### src/rtl/seg7_scan_driver_pkg.sv
// seg7_scan_driver_pkg
//   Shared display vocabulary: glyph codes used by the upstream FSMs to build
//   code_in, and the active-low 7-segment patterns ({g,f,e,d,c,b,a}) they map to.
//   No ports; imported by seg7_decode and seg7_scan_driver.
package seg7_scan_driver_pkg;

  typedef logic [3:0] glyph_t;
  typedef logic [6:0] seg_t;

  // Non-numeric glyph codes (0..9 are the decimal digits themselves)
  localparam glyph_t GLY_UP    = 4'd10;
  localparam glyph_t GLY_DOWN  = 4'd11;
  localparam glyph_t GLY_F     = 4'd12;
  localparam glyph_t GLY_S     = 4'd13;
  localparam glyph_t GLY_BLANK = 4'd15;

  // Active-low segment patterns, bit order {g,f,e,d,c,b,a}
  localparam seg_t SEG_0     = 7'b100_0000;
  localparam seg_t SEG_1     = 7'b111_1001;
  localparam seg_t SEG_2     = 7'b010_0100;
  localparam seg_t SEG_3     = 7'b011_0000;
  localparam seg_t SEG_4     = 7'b001_1001;
  localparam seg_t SEG_5     = 7'b001_0010;
  localparam seg_t SEG_6     = 7'b000_0010;
  localparam seg_t SEG_7     = 7'b111_1000;
  localparam seg_t SEG_8     = 7'b000_0000;
  localparam seg_t SEG_9     = 7'b001_0000;
  localparam seg_t SEG_UP    = 7'b101_1100;
  localparam seg_t SEG_DOWN  = 7'b110_0011;
  localparam seg_t SEG_F     = 7'b000_1110;
  localparam seg_t SEG_S     = 7'b001_0010;
  localparam seg_t SEG_BLANK = 7'b111_1111;

endpackage

### src/rtl/seg7_decode.sv
// seg7_decode
//   Purely combinational glyph decoder, shared by every display consumer.
//   Ports:
//     code  in  4  glyph code (0..9 digits, UP, DOWN, F, S, 14/15 blank)
//     seg   out 7  active-low segments {g,f,e,d,c,b,a}
module seg7_decode
  import seg7_scan_driver_pkg::*;
(
  input  logic [3:0] code,
  output logic [6:0] seg
);

  always_comb begin
    seg = SEG_BLANK;
    case (code)
      4'd0:     seg = SEG_0;
      4'd1:     seg = SEG_1;
      4'd2:     seg = SEG_2;
      4'd3:     seg = SEG_3;
      4'd4:     seg = SEG_4;
      4'd5:     seg = SEG_5;
      4'd6:     seg = SEG_6;
      4'd7:     seg = SEG_7;
      4'd8:     seg = SEG_8;
      4'd9:     seg = SEG_9;
      GLY_UP:   seg = SEG_UP;
      GLY_DOWN: seg = SEG_DOWN;
      GLY_F:    seg = SEG_F;
      GLY_S:    seg = SEG_S;
      // 14 and GLY_BLANK both stay dark
      default:  seg = SEG_BLANK;
    endcase
  end

endmodule

### src/rtl/seg7_scan_driver.sv
// seg7_scan_driver
//   Time-multiplexes four glyph codes onto a 4-digit common-anode display.
//   A prescaler advances the digit index every SCAN_DIV cycles; the codes are
//   latched into a shadow register once per frame so a frame never tears, and
//   the first BLANK_CYC cycles of every slot keep all anodes off.
//   Ports:
//     clk         in   1   system clock
//     rst         in   1   asynchronous, active-high reset
//     en          in   1   1 = scanning; 0 = dark, scan position frozen
//     code_in     in   16  glyph codes, [3:0] = rightmost digit (idx0)
//     DIGIT       out  4   anode enables, active-low, bit i = digit idx i
//     DISPLAY     out  7   segments {g,f,e,d,c,b,a}, active-low
//     frame_done  out  1   one-cycle pulse when a new frame is latched
module seg7_scan_driver
  import seg7_scan_driver_pkg::*;
#(
  parameter int SCAN_DIV  = 25000,
  parameter int BLANK_CYC = 2,
  parameter int CNT_W     = 15
) (
  input  logic        clk,
  input  logic        rst,
  input  logic        en,
  input  logic [15:0] code_in,
  output logic [3:0]  DIGIT,
  output logic [6:0]  DISPLAY,
  output logic        frame_done
);

  localparam logic [CNT_W-1:0] CNT_LAST = CNT_W'(SCAN_DIV - 1);

  logic [CNT_W-1:0] cnt_reg;
  logic [1:0]       idx_reg;
  logic [15:0]      shadow_reg;
  logic [3:0]       digit_reg;
  logic [6:0]       display_reg;
  logic             frame_done_reg;

  glyph_t digit_code [4];
  glyph_t code_sel;
  seg_t   seg_sel;
  logic   in_gap;
  logic   lit;

  // Split the shadow word into per-digit glyph codes
  genvar gi;
  generate
    for (gi = 0; gi < 4; gi++) begin : g_slice
      assign digit_code[gi] = shadow_reg[4*gi +: 4];
    end
  endgenerate

  // With no blank gap the comparison would be constant, so skip it entirely
  generate
    if (BLANK_CYC == 0) begin : g_no_gap
      assign in_gap = 1'b0;
    end else begin : g_gap
      assign in_gap = (cnt_reg < CNT_W'(BLANK_CYC));
    end
  endgenerate

  assign lit      = en && !in_gap;
  assign code_sel = digit_code[idx_reg];

  seg7_decode u_decode (
    .code (code_sel),
    .seg  (seg_sel)
  );

  always_ff @(posedge clk or posedge rst) begin
    if (rst) begin
      cnt_reg        <= '0;
      idx_reg        <= 2'd0;
      shadow_reg     <= 16'hFFFF;
      digit_reg      <= 4'b1111;
      display_reg    <= SEG_BLANK;
      frame_done_reg <= 1'b0;
    end else begin
      frame_done_reg <= 1'b0;
      if (en) begin
        if (cnt_reg == CNT_LAST) begin
          cnt_reg <= '0;
          idx_reg <= idx_reg + 2'd1;
          // Latch new codes only at the very end of the last slot
          if (idx_reg == 2'd3) begin
            shadow_reg     <= code_in;
            frame_done_reg <= 1'b1;
          end
        end else begin
          cnt_reg <= cnt_reg + CNT_W'(1);
        end
      end
      // Anode and segments come from the same (cnt, idx, shadow) snapshot, so an
      // anode is never enabled while the segments still show the previous digit.
      digit_reg   <= lit ? ~(4'b0001 << idx_reg) : 4'b1111;
      display_reg <= lit ? seg_sel : SEG_BLANK;
    end
  end

  assign DIGIT      = digit_reg;
  assign DISPLAY    = display_reg;
  assign frame_done = frame_done_reg;

endmodule

### config.mk
export PLATFORM = ihp-sg13g2
export DESIGN_NAME = seg7_scan_driver
export DESIGN_NICKNAME = d
export VERILOG_FILES = /design/src/rtl/seg7_scan_driver_pkg.sv /design/src/rtl/seg7_decode.sv /design/src/rtl/seg7_scan_driver.sv
export SDC_FILE = /design/constraint.sdc
export NUM_CORES = 1
export LEC_CHECK = 0
export ABC_AREA = 1
export ABC_CLOCK_PERIOD_IN_PS = 1390
export BUFFER_PORTS_ARGS = -buffer_cell sg13g2_buf_2
export CAP_MARGIN = 20
export CORE_UTILIZATION = 55
export DETAILED_ROUTE_END_ITERATION = 10
export PLACE_DENSITY = 0.87
export SLEW_MARGIN = 20
export SYNTH_ARGS = -nofsm -noshare
export SYNTH_HDL_FRONTEND = slang
export SYNTH_SLANG_ARGS = --single-unit
### constraint.sdc
create_clock -name clk -period 1.39 [get_ports clk]
set_clock_uncertainty 0.1 [all_clocks]
set_input_delay 0.2085 -clock clk [delete_from_list [all_inputs] [get_ports clk]]
set_output_delay 0.2085 -clock clk [all_outputs]
set_load 0.005 [all_outputs]
After elaboration in Yosys (flattened, before gate mapping) --
Memories as Yosys holds them, arrays and structs flattened. Cells that the tools add are included.
Word-level totals: register bits after elaboration 45, bits in read-only memories 112, bits of input ports 19, output and inout bits 12, memories 1
Memory list:
- (no name shown) | words 16, width 7, rd ports 1, clocked after memory_dff 0, write ports 0, RTL line seg7_decode.sv:15 | case (code)
Cells by class: add/subtract/negate cells 2, $lt $le $gt $ge 2, eq/ne operators 2, shift-type cells 1, muxes and demuxes 9, bitwise logic cells 2, reduce and logical (&&, ||, !) cells 4
Operators by type and width (number):
- $add 15x1->15 const B | 1
- $eq 15x15->1 const B | 1
- $lt 15x2->1 const B | 1
- $mux 15 | 1
- $mux 4 | 3
- $bmux 4 s2 | 1
- $mux 7 | 1
- $not 4->4 | 1
- $shl 1x2->4 const A | 1
- $ge 3x3->1 const B | 1
- $mux 1 | 3
- $not 2->3 | 1
- $reduce_and 3->1 | 1
- $add 2x1->2 const B | 1
- $eq 2x2->1 const B | 1
- $reduce_and 2->1 | 1
- $logic_and 1x1->1 | 1
- $logic_not 1->1 | 1

Logic depth before layout (Yosys ltp) --
An unclocked memory read counts as a cell.
word-level depth 6, mapped depth 12, depth with buffers taken out 11

By module --
Synthesis repeated with hierarchy kept, for this count alone.
Unflattened totals: cell total of the unflattened synthesis 248, area total of the unflattened synthesis 3902.7 µm²
Modules (own cells, without submodules):
- seg7_scan_driver | instances 1, cells each 215, area an instance 3614.3 µm²
- seg7_decode | instances 1, cells each 33, area an instance 288.5 µm²

Least setup slack after synthesis --
No wires, ideal clock.
path type reg-to-reg, start register cnt_reg[5], end register shadow_reg[6], setup time 0.120 ns, data arrival time 0.968 ns, data required time 1.170 ns, slack 0.202 ns, stages on the path, launching flop included 10, buffers on the path 1, period minus slack after synthesis 1.188 ns, cell sequence dfrbpq_1 > inv_4 > nor2_2 > nand2_2 > nor2_2 > nand3_1 > nor2_2 > buf_8 > nor2_2 > a21oi_2
Between the ends: cells in the longest elaborated chain, start to end 2
Ends and longest elaborated chain:
- from (decl) | RTL line seg7_scan_driver.sv:32 | logic [CNT_W-1:0] cnt_reg;
- from (signal assigned) | RTL line seg7_scan_driver.sv:90 | cnt_reg <= cnt_reg + CNT_W'(1);
- $eq 15x15->1 | RTL line seg7_scan_driver.sv:81 | if (cnt_reg == CNT_LAST) begin
- $reduce_and 3->1 (no source line)
- to (signal assigned) | RTL line seg7_scan_driver.sv:86 | shadow_reg <= code_in;
- to (decl) | RTL line seg7_scan_driver.sv:34 | logic [15:0] shadow_reg;
Every way passes these cells. A chain may end at the register's enable or synchronous reset.

Worst setup path after layout --
start register idx_reg[1], end register display_reg[3], in the netlist DISPLAY[3]
Between the ends: cells in the longest elaborated chain, start to end 6
Ends and longest elaborated chain:
- from (decl) | RTL line seg7_scan_driver.sv:33 | logic [1:0] idx_reg;
- from (signal assigned) | RTL line seg7_scan_driver.sv:83 | idx_reg <= idx_reg + 2'd1;
- $not 2->3 (implied by the code) | RTL line seg7_scan_driver.sv:63 | assign code_sel = digit_code[idx_reg];
- $bmux 4 s2 | RTL line seg7_scan_driver.sv:63
- $mux 4 (implied by the code) (2 in series) | RTL line seg7_scan_driver.sv:63
- $mem_v2 16x7
- $mux 7 | RTL line seg7_scan_driver.sv:96 | display_reg <= lit ? seg_sel : SEG_BLANK;
- to (signal assigned) | RTL line seg7_scan_driver.sv:96
- to (decl) | RTL line seg7_scan_driver.sv:36 | logic [6:0] display_reg;
Every way passes these cells. The select of a mux whose other input is x is not followed.

==> results.cfg <==
[worst_hold_path]
hold_path.class = primary input to flip-flop
hp-start = code_in[1]

[yosys]
ys_seq_area_share_pct = 50.8
yosysTopAreaCellShare_pct = 50.8
ys_seq_elements = 45
syn-cell-area_sq_mm = 0.00434
postSynthAreaPerCell_sq_um = 15.2
synth_ff_type = dfrbpq_1
synth_nets = 305
synth_comb_area_leader = simple AND/OR/NAND/NOR gates
ys_types = 23
synth_top_cell_by_area = dfrbpq_1
synthCells = 286
synth-simple-area-share_pct = 32.2
synth_compound_area_share_pct = 7.82
yosys_warnings = 1
synth_most_common_cell = nor2_1
synthTopCellsByArea = dfrbpq_1 (51%), nor2_1 (9.5%), nand2_1 (7.7%)
synthXorXnorAreaFrac_pct = 2.34
muxShareOfSynthArea_pct = 0
synth_top_cells_by_count = nor2_1 (57), nand2_1 (46), dfrbpq_1 (45), inv_1 (28), nor2_2 (21)

[global_route]
grt_pass1_wl_mm = 10.8
first_global_vias = 1966
grt_start_max_net_pins = 9
grt_usage_pct = 6.16
antenna_found_initial = 0
grt_overflow_total = 0

[worst_setup_path]
end_kind = flip-flop
required_ns = 1.39
setup.worst_path.start = idx_reg[1]
crit_arrival_ns = 1.30
crit_type = flip-flop to flip-flop
setup.worst_path.start_class = flip-flop
crit_fanout = 6
rr_startpoint = idx_reg[1]
ff2ff_setup_slack_ns = 0.09

[routing]
drc = 0
routed_via_density = 5.40
wl_metal2_mm = 3.56
wl_metal3_mm = 2.89
ant_nets = 0
drtIter0Drc = 100
routedWlPerCell_um = 18.4
vias = 1945
first_pass_iters = 4
wl_mm = 6.64
wl_metal4_um = 189
top_layer = Metal4

[floorplan]
die_x_um = 124
die_area_sq_mm = 0.0153
io_pins = 31
rows = 23
die_h_um = 124
initial_core_util_pct = 56.5
coreArea_sq_mm = 0.00768
nWellTaps = 0

[timing]
fin_tns_setup_ns = 0
rsz0062_at_grt = no
period_share_pct = 93.7
tightest_slew_ns = 0.251
fin_crit_ns = 1.30
finalSetupViolations = 0
maxSlewViolCount = 0
drv_fanout = 0
slew-limit-headroom_pct = 90.0
fmax_mhz = 768
hold_violations = 0

[pwr]
irDropWorstVdd_mv = 3.43
fin_total_pwr_mw = 3.13
leakagePower_nw = 194
power_density_mw_per_mm2 = 607

[finish]
syn_to_final_growth_pct = 18.8
drive_above_1_share_pct = 26.9
nNetsFinal = 378
design_area_sq_mm = 0.00515
layout.cells.non_filler = 360
n_antenna_cell = 0
nFillCells = 364
largest_register_ffs = 16
postLayoutCoreUtil_pct = 67.1

[clock_tree]
clockBufferDepth = 2
path_clk_slew_ns = 0.04
cts_tree = built
cts_made_buffers = 9
cts-root-buf = buf_4
insertion_delay_ns = 0.22
cts_sinks = 45
cts-htree-levels = 3

[placed_design]
place.detailed.hpwl_mm = 5.13
place.gp.congestion = 0.475
dp_cells = 334
place_area_sq_mm = 0.00475
portBuffers = 30

[run_status]
status = completed

[job]
drv_cap = 0
## area by class of cell
cell class | count | area (sq um) | share of cell area, %
clock buffer | 9 | 131 | 2.53
clock inverter | 3 | 16.3 | 0.317
multi-input combinational | 204 | 1850 | 35.9
timing repair buffer | 67 | 764 | 14.8
inverter | 32 | 189 | 3.66
sequential | 45 | 2200 | 42.8
## power breakdown
| part | total (mW) | switching, mW | internal (mW) |
|---|---|---|---|
| combinational | 0.542 | 0.299 | 0.243 |
| clock | 0.508 | 0.264 | 0.244 |
| sequential | 2.08 | 0.0965 | 1.98 |
| total | 3.13 | 0.659 | 2.47 |
## path summary, 6_finish.rpt
check	endpoint	cells after the start
max reg2reg	DISPLAY[3]	9
min reg2reg	cnt_reg[0]	1
max	DISPLAY[3]	9
min in group asynchronous	shadow_reg[12]	2
max in group asynchronous	shadow_reg[3]	3
min	shadow_reg[1]	2
## placed cells by master (no fill, tap or decap)
| master | instances |
|---|---|
| nor2_1 | 56 |
| nand2_2 | 8 |
| xor2_1 | 2 |
| nand2b_1 | 11 |
| nor2_2 | 22 |
| inv_4 | 2 |
| inv_1 | 31 |
| xnor2_1 | 5 |
| inv_2 | 2 |
| dfrbpq_1 | 45 |
| nor3_1 | 5 |
| buf_2 | 34 |
| buf_8 | 5 |
| nand3b_1 | 1 |
| a21oi_1 | 13 |
| a21oi_2 | 14 |
| dlygate4sd3_1 | 14 |
| buf_1 | 13 |
| nor2b_1 | 6 |
| and3_1 | 1 |
| nand2_1 | 43 |
| nand4_1 | 2 |
| buf_4 | 10 |
| o21ai_1 | 2 |
| or2_1 | 1 |
| nand3_1 | 12 |
## logic make-up (layout without fill, tap and decap cells)
family	count (synthesis)	count (layout)
compound gates	29	29
xor+xnor	7	7
buf+inv	37	111
flops	45	45
simple gates	168	168
## stage by stage
| stage | hold WS [ns] | setup WS [ns] |
|---|---|---|
| CTS | 0.00134 | 0.0336 |
| global route | 0.00303 | 0.000545 |
| detailed placement | 0.190 | 0.0545 |
| finish | 0.0228 | 0.0872 |
| global placement | 0.190 | 0.0721 |
| floorplan | 0.176 | 0.0881 |
## routing by layer
metal,vias to the layer above,track usage [%]
Metal2,840,15.6
Metal5,-,0
Metal1,1077,-
Metal3,28,9.81
Metal4,0,0
## worst max-delay path: stages, from the launching register on
cell      delay, ns
dfrbpq_1       0.28
buf_1          0.16
nor2_1         0.06
nand2b_1       0.04
nand2_1        0.07
nor2_2         0.14
nand2_2        0.11
nand3_1        0.09
nand2_1        0.06
nor2_1         0.06
## repair_timing
item / 4_1_cts / 5_1_grt
hold endpoints to repair: 4 / 10
gates resized for setup: 0 / 7
hold buffers: 4 / 10
setup buffers: 0 / 0
endpoints found under the setup margin: 0 / 8
(Power assumes the default switching activity.)
